## src/rtl/run_controller.sv

```systemverilog
// run_controller: turns a go request into settle -> core_start pulse -> run with timeout, latching a pass/timeout verdict.
// Defining RUN_CTRL_DUMP_EN adds a post-run dump of the first DUMP_WORDS data-memory bytes.
module run_controller #(
   parameter int CNT_W      = 16,
   parameter int MAX_CYCLES = 1000,
   parameter int SETTLE_CYC = 2,
   parameter int DUMP_WORDS = 8
) (
   input  logic             clk,
   input  logic             reset,
   input  logic             go,
   output logic             core_start,
   input  logic             core_done,
   output logic             busy,
   output logic             status_valid,
   output logic             passed,
   output logic             timed_out,
   output logic [CNT_W-1:0] cycle_count,
   output logic [7:0]       dmem_raddr,
   input  logic [7:0]       dmem_rdata,
   output logic             dump_valid,
   input  logic             dump_ready,
   output logic [7:0]       dump_addr,
   output logic [7:0]       dump_data
);

   localparam int SET_W = (SETTLE_CYC > 1) ? $clog2(SETTLE_CYC) : 1;
   localparam logic [CNT_W-1:0] LAST_CNT  = CNT_W'(MAX_CYCLES - 1);
   localparam logic [SET_W-1:0] SET_LOAD  = SET_W'(SETTLE_CYC - 1);

   typedef enum logic [2:0] {
      S_IDLE,
      S_SETTLE,
      S_START,
      S_RUN,
`ifdef RUN_CTRL_DUMP_EN
      S_DUMP,
`endif
      S_FINISH
   } state_t;

   state_t           state;
   state_t           next_state;
   logic [SET_W-1:0] settle_cnt;
   logic             run_end;

`ifdef RUN_CTRL_DUMP_EN
   localparam logic [7:0] LAST_ADDR = 8'(DUMP_WORDS - 1);

   typedef enum logic [1:0] {
      D_ISSUE,
      D_CAPT,
      D_HOLD
   } dphase_t;

   dphase_t dphase;
   logic    dump_last;

   assign dump_last = (dphase == D_HOLD) && dump_ready && (dmem_raddr == LAST_ADDR);
`endif

   // Done has priority over the timeout check in the same cycle.
   assign run_end = core_done || (cycle_count == LAST_CNT);

   always_ff @(posedge clk or posedge reset) begin
      if (reset) begin
         state <= S_IDLE;
      end else begin
         state <= next_state;
      end
   end

   always_comb begin
      next_state   = state;
      core_start   = 1'b0;
      busy         = 1'b0;
      status_valid = 1'b0;
      case (state)
         S_IDLE: begin
            if (go) begin
               next_state = S_SETTLE;
            end
         end
         S_SETTLE: begin
            busy = 1'b1;
            if (settle_cnt == '0) begin
               next_state = S_START;
            end
         end
         S_START: begin
            busy       = 1'b1;
            core_start = 1'b1;
            next_state = S_RUN;
         end
         S_RUN: begin
            busy = 1'b1;
            if (run_end) begin
`ifdef RUN_CTRL_DUMP_EN
               next_state = S_DUMP;
`else
               next_state = S_FINISH;
`endif
            end
         end
`ifdef RUN_CTRL_DUMP_EN
         S_DUMP: begin
            busy = 1'b1;
            if (dump_last) begin
               next_state = S_FINISH;
            end
         end
`endif
         S_FINISH: begin
            status_valid = 1'b1;
            if (go) begin
               next_state = S_SETTLE;
            end
         end
         default: begin
            next_state = S_IDLE;
         end
      endcase
   end

   always_ff @(posedge clk or posedge reset) begin
      if (reset) begin
         settle_cnt  <= '0;
         cycle_count <= '0;
         passed      <= 1'b0;
         timed_out   <= 1'b0;
      end else begin
         case (state)
            S_IDLE, S_FINISH: begin
               if (go) begin
                  settle_cnt  <= SET_LOAD;
                  cycle_count <= '0;
                  passed      <= 1'b0;
                  timed_out   <= 1'b0;
               end
            end
            S_SETTLE: begin
               if (settle_cnt != '0) begin
                  settle_cnt <= settle_cnt - 1'b1;
               end
            end
            S_START: begin
               cycle_count <= '0;
            end
            S_RUN: begin
               // The cycle that observes done is not counted; the count saturates at LAST_CNT.
               if (core_done) begin
                  passed <= 1'b1;
               end else if (cycle_count == LAST_CNT) begin
                  timed_out <= 1'b1;
               end else begin
                  cycle_count <= cycle_count + 1'b1;
               end
            end
            default: begin
            end
         endcase
      end
   end

`ifdef RUN_CTRL_DUMP_EN
   // Each byte: address out, one cycle for the synchronous read, capture, hold until accepted.
   always_ff @(posedge clk or posedge reset) begin
      if (reset) begin
         dphase     <= D_ISSUE;
         dmem_raddr <= '0;
         dump_valid <= 1'b0;
         dump_addr  <= '0;
         dump_data  <= '0;
      end else if (state == S_RUN) begin
         dphase     <= D_ISSUE;
         dmem_raddr <= '0;
         dump_valid <= 1'b0;
      end else if (state == S_DUMP) begin
         case (dphase)
            D_ISSUE: begin
               dphase <= D_CAPT;
            end
            D_CAPT: begin
               dump_data  <= dmem_rdata;
               dump_addr  <= dmem_raddr;
               dump_valid <= 1'b1;
               dphase     <= D_HOLD;
            end
            D_HOLD: begin
               if (dump_ready) begin
                  dump_valid <= 1'b0;
                  dphase     <= D_ISSUE;
                  if (dmem_raddr != LAST_ADDR) begin
                     dmem_raddr <= dmem_raddr + 1'b1;
                  end
               end
            end
            default: begin
               dphase <= D_ISSUE;
            end
         endcase
      end
   end
`else
   logic unused_dump;

   assign dmem_raddr  = '0;
   assign dump_valid  = 1'b0;
   assign dump_addr   = '0;
   assign dump_data   = '0;
   assign unused_dump = ^{dmem_rdata, dump_ready, 8'(DUMP_WORDS - 1)};
`endif

endmodule

```

## config.mk

```make
export PLATFORM = ihp-sg13g2
export DESIGN_NAME = run_controller
export DESIGN_NICKNAME = d
export VERILOG_FILES = /design/src/rtl/run_controller.sv
export SDC_FILE = /design/constraint.sdc
export NUM_CORES = 1
export LEC_CHECK = 0
export ABC_AREA = 1
export BUFFER_PORTS_ARGS = -buffer_cell sg13g2_buf_2
export CORE_MARGIN = 20
export CORE_UTILIZATION = 35
export DETAILED_ROUTE_END_ITERATION = 8
export PLACE_DENSITY = 0.63
export SETUP_SLACK_MARGIN = 0.4
export SKIP_CTS_REPAIR_TIMING = 1
export SLEW_MARGIN = 5
export SYNTH_ARGS = -nofsm -noshare
export SYNTH_HDL_FRONTEND = slang
export SYNTH_SLANG_ARGS = --single-unit
```

## constraint.sdc

```tcl
create_clock -name clk -period 3.2 [get_ports clk]
set_input_delay 0.64 -clock clk [delete_from_list [all_inputs] [get_ports clk]]
set_output_delay 0.64 -clock clk [all_outputs]
set_load 0.03 [all_outputs]
```

Word-level counts from Yosys, hierarchy flattened
Index checks and enable logic that the tools add are counted.
- $add $sub $neg: 2
- eq/ne operators: 12
- mux-type cells: 20
- reductions and logical operators: 12
- operators with widths (operator ; count):
    2-to-1 mux 16 bit ; 3
    one-hot mux 16 bit (3 select lines) ; 1
    adder 16 x 1 -> 16 bit (second input constant) ; 1
    == test 16 x 10 -> 1 bit (second input constant) ; 1
    inequality test 2 bit (second input constant) ; 6
    one-hot mux 3 bit (4 select lines) ; 1
    2-to-1 mux 1 bit ; 9
    2-to-1 mux 3 bit ; 3
    AND reduction 4 bit ; 2
    == test 3 x 2 -> 1 bit (second input constant) ; 2
    one-hot mux 1 bit (2 select lines) ; 3
    AND reduction 3 bit ; 2
    nonzero test 2 bit ; 2
    == test 3 x 1 -> 1 bit (second input constant) ; 1
    == test 3 bit (second input constant) ; 1
    logical NOT 3 bit ; 1
    nonzero test 3 bit ; 1
    OR reduction 3 bit ; 1
    inequality test 2 x 1 -> 1 bit (second input constant) ; 1
    AND reduction 2 bit ; 1
    OR reduction 2 bit ; 1
    logical OR 1 bit ; 1
    subtractor 1 bit (second input constant) ; 1
- flip-flop bits (word level): 22
- bits of input ports: 13
- output and inout bits: 46
- logic and storage cells: 51

Depth between registers and ports, before layout
Gate-level depths: netlist of run 1.
- depth in word-level cells: 4
- depth in mapped cells: 13
- gate-level depth less buffers: 13

Worst setup path before layout of run 1
OpenSTA, ideal clock, no wires.
- path kind: in2reg
- from: in core_done
- to: reg cycle_count[11]
- setup time: 0.130 ns
- arrival time: 1.250 ns
- data required time: 3.070 ns
- slack: 1.821 ns
- stages: 10
- path buffers: 1
- cells stage by stage: nand2_1 inv_1 nor2_2 inv_1 a21oi_2 nand2_2 nand3_1 buf_4 inv_4 nor3_1
- cells in the longest elaborated chain, start to end: 2
- ends and longest elaborated chain (item ; line ; text):
    from (decl) ; 13 ; input logic core_done,
    inequality test 2 bit (no line) ; - ;
    AND reduction 4 bit (no line) ; - ;
    to (signal assigned) ; 156 ; cycle_count <= cycle_count + 1'b1;
    to (decl) ; 18 ; output logic [CNT_W-1:0] cycle_count,
No other way between the ends.
A chain may end at the register's enable or synchronous reset.

Worst setup path in the final report of run 1
- from: in go
- to: reg cycle_count[12]
- cells in the longest elaborated chain, start to end: 2
- ends and longest elaborated chain (item ; line ; text):
    from (decl) ; 11 ; input logic go,
    inequality test 2 x 1 -> 1 bit (no line) ; - ;
    AND reduction 4 bit (no line) ; - ;
No other way between the ends.

==> reports/metrics.csv, run 1 <==
stage,metric,value,unit
final_layout,area_growth,13.0,%
final_layout,diodes,0,
timing,layout_min_cycle_time,1.56,ns
job,maxCapViolations,0,
die,die_w,121,um
global_route,grt_first_pass_wirelength,6.66,mm
final_layout,fillers,397,
final_layout,fin_nets,217,
drt,wl_metal2,2.28,mm
global_route,grt_max_degree,9,
hold_path,min_path_type,reg -> reg,
die,io_pins,59,
synthesis,synth.most_common_cell,buf_1,
power_and_ir_drop,vdd_drop_max,0.00246,V
timing,fmax,0.642,GHz
worst_setup_path,reg2reg_depth,11,
synthesis,synth_cells,172,
drt,wl_metal4,34,um
timing,fin_worst_skew,0.00238,ns
die,initial_utilization,37.8,%
worst_setup_path,crit_arrival,1.63,ns
drt,drt_first_pass_iters,4,
drt,viasPerCell,4.88,
clock_network,cts_max_path_buffers,2,
worst_setup_path,crit_path_end_kind,flop,
drt,top_layer_used,Metal4,
drt,avgRoutedWirePerCell,20.8,um
global_route,grt_pass1_vias,1087,
power_and_ir_drop,p_per_area,329,mW/mm^2
clock_network,clkLatencyLatePin,0.19,ns
synthesis,synth_area_leaders,"dfrbpq_1 (47%), buf_1 (7.8%), nor2_1 (7.5%)",
synthesis,synth_xor_area_share,0,%
timing,slew_headroom,83.0,%
synthesis,syn_area_per_cell,13.5,um^2
synthesis,synthTopCellsByCount,"buf_1 (25), nor2_1 (24), dfrbpq_1 (22)",
timing,finalCritPeriodShare,48.7,%
hold_path,holdPathEnd,timed_out$_DFFE_PP0P_,
timing,setup_viol,0,
clock_network,path_clk_slew,0.04,ns
synthesis,synth_comb_area_leader,simple AND/OR/NAND/NOR gates,
timing,worstMarginPinSlew,0.427,ns
synthesis,netlist.top_cell.by_area,dfrbpq_1,
worst_setup_path,r2r_slack,1.67,ns
timing,finalHoldViolations,0,
drt,wl_metal3,1.92,mm
power_and_ir_drop,leakagePower,0.228,uW
die,coreArea,0.00613,mm^2
synthesis,synth_area,0.00232,mm^2
final_layout,drive_gt1_share,22.5,%
synthesis,ys_seq_area_share,46.5,%
synthesis,synth-simple-area-share,33.2,%
worst_setup_path,cp_max_fo,8,
timing,tns,0,ns
synthesis,ys_types,24,
die,die_h,121,um
worst_setup_path,r2r-start,state[0]$_DFFE_PP0P_,
die,die-area,0.0147,mm^2
synthesis,synth-seq-cells,22,
die,rows,20,
synthesis,synth_warnings,1,
synthesis,synth_flop_cell,dfrbpq_1,
placement,gp_congestion,0.522,
clock_network,cts_tree,done,
placement,port-buffer-count,24,
worst_setup_path,setup.worst_path.class,in -> reg,
timing,drv_fanout,0,
global_route,track_usage,4.29,%
timing,rsz0062_at_grt,false,
global_route,grt-ovfl-total,0,
drt,drcViolationCount,0,
hold_path,hold_depth,2,
timing,drv_slew,0,
clock_network,htreeDepth,2,
drt,drtAntennaViolNets,0,
worst_setup_path,critPathLaunchType,input pin,
final_layout,postLayoutCoreUtil,42.7,%
clock_network,cts_root_buffer,buf_4,
global_route,antenna_found_initial,0,
clock_network,cts_buffers,5,
clock_network,cts.sinks,22,
status,run_status,completed,
worst_setup_path,crit_required,3.27,ns
hold_path,hold_path_startpoint,timed_out$_DFFE_PP0P_,
drt,wirelength,4.24,mm
drt,vias,996,
worst_setup_path,r2r-end,cycle_count[12]$_DFFE_PP0P_,
synthesis,muxShareOfSynthArea,0,%
synthesis,yosysTopAreaCellShare,46.5,%
drt,drtIter0Drc,17,
placement,hpwl,3.55,mm
synthesis,synth-compound-area-share,6.18,%
die,num_tap_cells,0,
[cells by family after synthesis]
logic type / count (synthesis)
buffers and inverters: 47
flip-flops: 22
AND/OR/NAND/NOR: 87
other: 1
AO/OA/AOI/OAI: 15
[where the power goes]
group,internal (uW),total (uW),switching (uW)
Combinational,78.4,277,198
Clock,59.3,115,55.3
Sequential,441,470,28.4
[how the worst max path moves through the flow]
| stage | cells after the start | slack, ns | to | from |
|---|---|---|---|---|
| after floorplan | 10 | 1.82 | cycle_count[11]$_DFFE_PP0P_ | core_done |
| after global placement | 9 | 1.44 | cycle_count[12]$_DFFE_PP0P_ | go |
| after detailed placement | 9 | 1.42 | cycle_count[12]$_DFFE_PP0P_ | go |
| final | 9 | 1.64 | cycle_count[12]$_DFFE_PP0P_ | go |
| after global routing | 11 | 1.47 | cycle_count[11]$_DFFE_PP0P_ | state[1]$_DFFE_PP0P_ |
| after CTS | 9 | 1.63 | cycle_count[12]$_DFFE_PP0P_ | go |
[metrics by stage]
stage | power (uW) | worst slack (ns) | instance area (um^2) | instances | hold WS, ns
floorplan | 690 | 1.82 | 2490 | 196 | 0.278
global placement | 750 | 1.44 | 2530 | 197 | 0.281
detailed placement | 755 | 1.42 | 2530 | 197 | 0.282
global route | 916 | 1.47 | 2620 | 204 | 0.308
finish | 861 | 1.64 | 2620 | 204 | 0.289
CTS | 868 | 1.63 | 2620 | 204 | 0.294
[layer usage]
| layer | vias to the layer above | GRT usage [%] |
|---|---|---|
| Metal2 | 415 | 10.8 |
| Metal1 | 575 | - |
| Metal3 | 6 | 6.85 |
| Metal4 | 0 | 0 |
| Metal5 | - | 0 |
[flip-flops by register name, indices dropped and copies added (netlist names)]
name / count
cycle_count: 16
state: 3
passed: 1
settle_cnt: 1
timed_out: 1
[critical path: stages]
cell     delay (ns)
buf_2          0.06
nor3_1         0.14
nor2_2         0.10
inv_1          0.05
a21oi_2        0.04
nand2_2        0.06
nand3_1        0.36
inv_4          0.13
nor3_1         0.06
[cell usage in the layout (no fill, tap or decap), drive strengths merged]
master,n
dfrbpq,22
nand2,21
a22oi,1
a21oi,8
nor3,19
tielo,25
nand2b,4
o21ai,6
buf,32
and2,1
nor2,26
nor2b,8
inv,23
or2,1
nand3,6
and3,1
[area by class of cell]
cell class | count | area [um^2] | share of cell area, %
tie | 25 | 181 | 6.93
sequential | 22 | 1080 | 41.2
clock inverter | 2 | 10.9 | 0.416
clock buffer | 5 | 72.6 | 2.77
timing repair buffer | 27 | 240 | 9.15
inverter | 21 | 123 | 4.71
multi-input combinational | 102 | 913 | 34.9
(Power assumes the default switching activity.)
==> inputs of run 2 (changes only) <==
--- a/config.mk
+++ b/config.mk
@@ -5,12 +5,12 @@
 export SDC_FILE = /design/constraint.sdc
 export NUM_CORES = 1
 export LEC_CHECK = 0
-export ABC_AREA = 1
+export ABC_AREA = 0
 export BUFFER_PORTS_ARGS = -buffer_cell sg13g2_buf_2
 export CORE_MARGIN = 20
 export CORE_UTILIZATION = 35
 export DETAILED_ROUTE_END_ITERATION = 8
-export PLACE_DENSITY = 0.63
+export PLACE_DENSITY = 0.64
 export SETUP_SLACK_MARGIN = 0.4
 export SKIP_CTS_REPAIR_TIMING = 1
 export SLEW_MARGIN = 5
==> constraint.sdc (replaced) <==
create_clock -name clk -period 1.4 [get_ports clk]
set_input_delay 0.28 -clock clk [delete_from_list [all_inputs] [get_ports clk]]
set_output_delay 0.28 -clock clk [all_outputs]
set_load 0.03 [all_outputs]
==> run 2 against run 1 <==
Compared with the run above:
- clock-buffer cell count up 1
- non-clock buffer count grew 38
- first-iteration DRC count rose to 2.8 times the previous value
- critical endpoint is now cycle_count[15]$_DFFE_PP0P_
- critical path depth shrank 4
- sequential share of layout area fell by 5.3 points
- hold slack got worse by 0.028 ns
- clock power grew 150%
- die area grew 2.7%
- utilization increased by 4.0 points
- synthesized area grew 4.0%
- via count up 23%
- register-to-register slack lost 1.4 ns
==> reports/metrics.csv, run 2 <==
stage,metric,value,unit,change
worst_setup_path,r2r_slack,0.27,ns,-1.40 ns
final_layout,fin_area,0.00306,mm^2,+17%
global_route,grt_first_pass_wirelength,7.22,mm,+8.4%
drt,viasPerCell,5.33,,+9.1%
die,die-area,0.0151,mm^2,+2.7%
die,die_w,123,um,+1.3%
global_route,grt-ovfl-total,0,,unchanged
timing,finalCritPeriodShare,81.0,%,
worst_setup_path,cpLargestDelayFamily,simple AND/OR/NAND/NOR gates,,
power_and_ir_drop,leakagePower,0.231,uW,+1.5%
power_and_ir_drop,p_int,1470,uW,+150%
timing,fin_worst_skew,0.00520,ns,+0.00282 ns
power_and_ir_drop,comb_power_share,36.7,%,+4.6 points
timing,finalWorstSetupSlack,0.266,ns,-1.38 ns
drt,drcViolationCount,0,,unchanged
clock_network,cts_buffers,5,,unchanged
worst_setup_path,crit_required,1.47,ns,-1.80 ns
timing,fmax,0.882,GHz,
placement,place_ws,0.207,ns,-1.22 ns
timing,setup_viol,0,,unchanged
clock_network,path_clk_slew,0.04,ns,about the same
clock_network,cts_max_path_buffers,2,,unchanged
synthesis,syn_area_per_cell,14.9,um^2,+10%
drt,wirelength,5.05,mm,+19%
final_layout,drive_gt1_share,29.1,%,+6.6 points
power_and_ir_drop,p_switching,674,uW,+140%
global_route,grt_max_degree,9,,unchanged
final_layout,layout_common_cells,"buf_1 (37), tielo (25), buf_2 (24)",,
worst_setup_path,critPathLaunchType,flop,,
timing,tns,0,ns,unchanged
drt,vias,1225,,+23%
synthesis,synth_cells,162,,-5.8%
global_route,grt_pass1_vias,1182,,+8.7%
worst_setup_path,crit_arrival,1.20,ns,-0.43 ns
worst_setup_path,r2r-end,cycle_count[15]$_DFFE_PP0P_,,
synthesis,ys_types,30,,+25%
final_layout,top_register,cycle_count,,
worst_setup_path,critPathCapture,cycle_count[15]$_DFFE_PP0P_,,
worst_setup_path,cp_cell_sequence,"and4_1, nand4_1, a21o_2, or3_1, a21oi_1",,
worst_setup_path,cp_num_cells,5,,-4
die,initial_utilization,36.8,%,-1.0 points
synthesis,ys_seq_area_share,44.7,%,-1.8 points
placement,gp_congestion,0.532,,+1.9%
die,rows,21,,+5.0%
global_route,antenna_found_initial,0,,unchanged
final_layout,fillers,412,,+3.8%
timing,drv_fanout,0,,unchanged
drt,drt_first_pass_iters,4,,unchanged
clock_network,cts_root_buffer,buf_4,,
timing,layout_min_cycle_time,1.13,ns,
final_layout,area_growth,27.1,%,
clock_network,htreeDepth,2,,unchanged
timing,drv_slew,0,,unchanged
final_layout,layout_commonest_cell,buf_1,,
job,maxCapViolations,0,,unchanged
synthesis,synthTopCellsByCount,"buf_1 (26), dfrbpq_1 (22), a21oi_1 (20)",,
final_layout,final-seq-area,0.00110,mm^2,+2.0%
timing,slew_headroom,91.4,%,+8.4 points
power_and_ir_drop,vdd_drop_max,0.00274,V,+11%
worst_setup_path,r2r-start,cycle_count[6]$_DFFE_PP0P_,,
timing,rsz0062_at_grt,true,,
synthesis,synth-seq-cells,22,,unchanged
worst_setup_path,slowest_stage,a21o_2,,
clock_network,clkLatencyLatePin,0.19,ns,about the same
timing,worstMarginPinSlew,0.215,ns,-0.212 ns
synthesis,yosysTopAreaCellShare,44.7,%,-1.8 points
die,die_h,123,um,+1.3%
synthesis,netlist.top_cell.by_area,dfrbpq_1,,
final_layout,fin_nets,242,,+12%
timing,finalHoldViolations,0,,unchanged
placement,placed_area,0.00263,mm^2,+3.9%
drt,avgRoutedWirePerCell,21.9,um,+5.7%
worst_setup_path,cp-startpoint,cycle_count[6]$_DFFE_PP0P_,,
drt,drtAntennaViolNets,0,,unchanged
worst_setup_path,slowest_delay,0.23,ns,-0.13 ns
synthesis,synth_area,0.00241,mm^2,+4.0%
placement,hpwl,3.69,mm,+3.8%
worst_setup_path,reg2reg_depth,5,,-6
synthesis,synth_warnings,1,,unchanged
clock_network,cts_tree,done,,
clock_network,cts.sinks,22,,unchanged
worst_setup_path,cp_max_fo,6,,-2
power_and_ir_drop,p_per_area,699,mW/mm^2,+110%
power_and_ir_drop,p_clk_share,13.4,%,about the same
placement,port-buffer-count,24,,unchanged
die,num_tap_cells,0,,unchanged
hold_path,hold_path_startpoint,go,,
worst_setup_path,crit_path_end_kind,flop,,
final_layout,largest_registers,"cycle_count (16), state (3)",,
synthesis,synth_area_leaders,"dfrbpq_1 (45%), buf_1 (7.8%), a21oi_1 (7.5%)",,
final_layout,largest_reg_flops,16,,unchanged
status,run_status,completed,,
worst_setup_path,setup.worst_path.class,reg -> reg,,
hold_path,min_path_type,in -> reg,,
power_and_ir_drop,power_frac_seq,49.9,%,-4.6 points
synthesis,synth_flop_cell,dfrbpq_1,,
power_and_ir_drop,power,2140,uW,+150%
final_layout,diodes,0,,unchanged
synthesis,synth.most_common_cell,buf_1,,
die,io_pins,59,,unchanged
worst_setup_path,critPathBufInv,0,,-3
die,coreArea,0.00655,mm^2,+6.9%
global_route,track_usage,4.32,%,+0.033 points
final_layout,multi_input_area,0.00107,mm^2,+17%
power_and_ir_drop,p_sw_share,31.5,%,-1.3 points
drt,drtIter0Drc,47,,+30
==> run 2: routing by layer <==
metal / global-route usage (%) / vias up / routed length [um] / share of wire (%)
Metal1: - / 657 / - / -
Metal2: 11.1 / 551 / 2790 / 55
Metal3: 6.76 / 17 / 2130 / 42
Metal4: 0 / 0 / 129 / 2.6
Metal5: 0 / - / 0 / 0
==> run 2: kinds of logic (layout without fill, tap and decap cells) <==
| logic type | Yosys count | in the layout | synth area share (%) |
|---|---|---|---|
| mux | 1 | 1 | 0.753 |
| flops | 22 | 22 | 44.7 |
| simple gates | 60 | 60 | 23.4 |
| other cells | 1 | 25 | 0.301 |
| buf+inv | 36 | 80 | 12.9 |
| compound gates | 39 | 39 | 16.1 |
| xor+xnor | 3 | 3 | 1.81 |
==> run 2: layout make-up <==
type / count / area share [%]
sequential: 22 / 35.9
multi-input combinational: 103 / 35.0
timing repair buffer: 65 / 18.9
tie: 25 / 5.92
clock buffer: 6 / 2.61
inverter: 7 / 1.30
clock inverter: 2 / 0.355
==> run 2: worst min path at each step <==
stage	end	slack (ns)	cells past startpoint
final	state[2]$_DFFE_PP0P_	0.26	2
after global placement	passed$_DFFE_PP0P_	0.29	2
after detailed placement	passed$_DFFE_PP0P_	0.29	2
after global routing	state[2]$_DFFE_PP0P_	0.27	2
after CTS	state[2]$_DFFE_PP0P_	0.25	2
after floorplan	settle_cnt$_DFFE_PP0P_	0.29	2
==> run 2: metrics by stage <==
stage / hold slack, ns / util, % / cells
finish: 0.262 / 46.7 / 230
global route: 0.274 / 46.7 / 230
CTS: 0.247 / 41.6 / 199
detailed placement: 0.292 / 40.2 / 191
global placement: 0.292 / 40.2 / 191
floorplan: 0.291 / - / 186
==> run 2: power groups by stage <==
stage / sequential [uW] / combinational, uW / clock [uW]
after floorplan: 1110 / 481 / 0
after global placement: 1070 / 581 / 0
after detailed placement: 1080 / 584 / 0
after CTS: 1060 / 587 / 296
after global routing: 1070 / 862 / 322
final: 1070 / 786 / 287
==> inputs of run 3 (changes only) <==
==> constraint.sdc (replaced) <==
create_clock -name clk -period 0.97 [get_ports clk]
set_input_delay 0.194 -clock clk [delete_from_list [all_inputs] [get_ports clk]]
set_output_delay 0.194 -clock clk [all_outputs]
set_load 0.03 [all_outputs]
==> run 3 against run 2 <==
Compared with the run above:
- the run now ends with setup timing unresolved
- clock power grew 47%
- final area increased by 31%
- hold slack better by 0.0029 ns
- setup slack got worse by 0.39 ns
- utilization increased by 14 points
- combinational power up 120%
- die area unchanged
- highest routed layer unchanged
==> reports/metrics.csv, run 3 (synthesis results as in run 2) <==
stage,metric,value,unit,change
timing,finalWorstSetupSlack,-0.124,ns,-0.389 ns
job,maxCapViolations,0,,unchanged
final_layout,largest_reg_flops,16,,unchanged
final_layout,final_cells,256,,+11%
die,die_h,123,um,unchanged
drt,avgRoutedWirePerCell,23.3,um,+6.4%
worst_setup_path,cp_max_fo,7,,+1
timing,hold_slack,0.264,ns,+0.00294 ns
status,run_status,finished with violations,,
global_route,track_usage,4.88,%,+0.56 points
die,coreArea,0.00655,mm^2,unchanged
final_layout,largest_registers,"cycle_count (16), state (3)",,
power_and_ir_drop,power,3710,uW,+73%
drt,vias,1373,,+12%
worst_setup_path,reg2reg_depth,6,,+1
final_layout,drive_gt1_share,42.6,%,+13 points
global_route,grt-ovfl-total,0,,unchanged
timing,fmax,0.914,GHz,+3.7%
final_layout,fin_area,0.00400,mm^2,+31%
worst_setup_path,r2r_slack,-0.12,ns,-0.39 ns
worst_setup_path,cp_cell_sequence,"nand2b_2, a21o_2, buf_1, a21oi_2, nand3b_1, a21oi_1",,
placement,port-buffer-count,24,,unchanged
final_layout,layout_commonest_cell,buf_1,,
timing,drv_slew,0,,unchanged
hold_path,hold_depth,3,,+1
timing,rsz0062_at_grt,true,,
clock_network,clkLatencyLatePin,0.19,ns,about the same
timing,layout_min_cycle_time,1.09,ns,-0.0407 ns
drt,wl_metal4,218,um,+69%
worst_setup_path,crit_path_end_kind,flop,,
clock_network,cts.sinks,22,,unchanged
global_route,grt_first_pass_wirelength,8.27,mm,+15%
drt,drt_first_pass_iters,4,,unchanged
timing,drv_fanout,0,,unchanged
status,failed_checks,setup timing,,
clock_network,cts_root_buffer,buf_4,,
global_route,grt_pass1_vias,1308,,+11%
worst_setup_path,r2r-end,cycle_count[12]$_DFFE_PP0P_,,
worst_setup_path,crit_arrival,1.16,ns,-0.04 ns
hold_path,min_path_type,in -> reg,,
global_route,antenna_found_initial,0,,unchanged
die,rows,21,,unchanged
timing,fin_worst_skew,0.00602,ns,+0.000816 ns
die,die_w,123,um,unchanged
power_and_ir_drop,p_per_area,927,mW/mm^2,+33%
clock_network,htreeDepth,2,,unchanged
clock_network,cts_tree,done,,
drt,drtIter0Drc,70,,+49%
worst_setup_path,r2r-start,state[1]$_DFFE_PP0P_,,
die,num_tap_cells,0,,unchanged
timing,finalHoldViolations,0,,unchanged
clock_network,cts_buffers,5,,unchanged
drt,drtAntennaViolNets,0,,unchanged
hold_path,holdPathEnd,state[2]$_DFFE_PP0P_,,
die,io_pins,59,,unchanged
final_layout,diodes,0,,unchanged
worst_setup_path,slowest_delay,0.21,ns,-0.02 ns
worst_setup_path,slowest_stage,dfrbpq_2,,
placement,placed_area,0.00295,mm^2,+12%
drt,wl_metal3,2.33,mm,+9.5%
clock_network,path_clk_slew,0.04,ns,about the same
worst_setup_path,crit_required,1.04,ns,-0.43 ns
drt,wl_metal2,3.43,mm,+23%
timing,setup_viol,20,,+20
hold_path,hold_path_startpoint,go,,
final_layout,fin_nets,268,,+11%
timing,finalCritPeriodShare,113,%,+32 points
drt,drcViolationCount,0,,unchanged
power_and_ir_drop,vdd_drop_max,0.0108,V,+290%
worst_setup_path,setup.worst_path.class,reg -> reg,,
drt,viasPerCell,5.36,,+0.70%
drt,wirelength,5.98,mm,+18%
placement,gp_congestion,0.512,,-3.7%
global_route,grt_max_degree,9,,unchanged
clock_network,cts_max_path_buffers,2,,unchanged
timing,worstMarginPinSlew,0.144,ns,-0.0709 ns
die,initial_utilization,36.8,%,unchanged
worst_setup_path,critPathLaunchType,flop,,
die,die-area,0.0151,mm^2,unchanged
final_layout,top_register,cycle_count,,
placement,dp.cells,228,,+19%
placement,hpwl,4.04,mm,+9.7%
final_layout,layout_common_cells,"buf_1 (38), buf_8 (27), tielo (25)",,
timing,slew_headroom,94.2,%,+2.8 points
final_layout,area_growth,66.2,%,
power_and_ir_drop,leakagePower,0.203,uW,-12%
## run 3: cell types whose count changed in the layout (fill, tap and decap cells not counted), moves of 3 or more
cell / before / now
buf_8: 3 / 27
buf_16: 0 / 8
buf_2: 24 / 16
dfrbpq_1: 10 / 2
dfrbpq_2: 12 / 20
nor2_1: 13 / 10
nor2_2: 1 / 4
## run 3: how the worst max path moves through the flow
| stage | cells after the start | end | slack, ns | startpoint |
|---|---|---|---|---|
| 2_1_floorplan | 5 | cycle_count[13]$_DFFE_PP0P_ | -0.16 | cycle_count[5]$_DFFE_PP0P_ |
| 3_3_place_gp | 5 | cycle_count[1]$_DFFE_PP0P_ | -0.1 | cycle_count[11]$_DFFE_PP0P_ |
| 3_5_place_dp | 5 | cycle_count[1]$_DFFE_PP0P_ | -0.11 | cycle_count[11]$_DFFE_PP0P_ |
| 4_1_cts | 5 | cycle_count[1]$_DFFE_PP0P_ | -0.13 | cycle_count[11]$_DFFE_PP0P_ |
| 5_1_grt | 6 | cycle_count[12]$_DFFE_PP0P_ | -0.17 | state[1]$_DFFE_PP0P_ |
| 6_report | 6 | cycle_count[12]$_DFFE_PP0P_ | -0.12 | state[1]$_DFFE_PP0P_ |
## run 3: per-stage QoR
step                      worst slack (ns)  TNS, ns  util, %
after floorplan                     -0.158    -1.01        -
after global placement             -0.0990   -0.910     45.0
after detailed placement            -0.113    -1.06     45.0
after CTS                           -0.127    -1.57     46.4
after global routing                -0.172    -2.45     61.1
final                               -0.124    -1.37     61.1
## run 3: layer usage
metal	share of wire, %	track usage (%)
Metal5	0	0
Metal3	39	7.01
Metal2	57	13.3
Metal4	3.6	0
## run 3: layout make-up
class,instances,area [um^2]
clock buffers,6,79.8
clock inverters,2,10.9
fillers,329,2550
inverters,7,45.4
multi-input cells,103,1120
flip-flops and latches,22,1110
tie cells,25,181
repair buffers,91,1460
## run 3: power breakdown
group	switching [uW]	total (uW)	internal (uW)
Combinational	810	1750	936
Clock	215	423	208
Sequential	89.4	1540	1450
Total	1110	3710	2600
## run 3: worst max-delay path: cells and delay by family (launching register included)
family | cells | cell delay [ns]
AO/OA/AOI/OAI | 3 | 0.40
buffers and inverters | 1 | 0.10
flip-flops | 1 | 0.21
AND/OR/NAND/NOR | 2 | 0.26
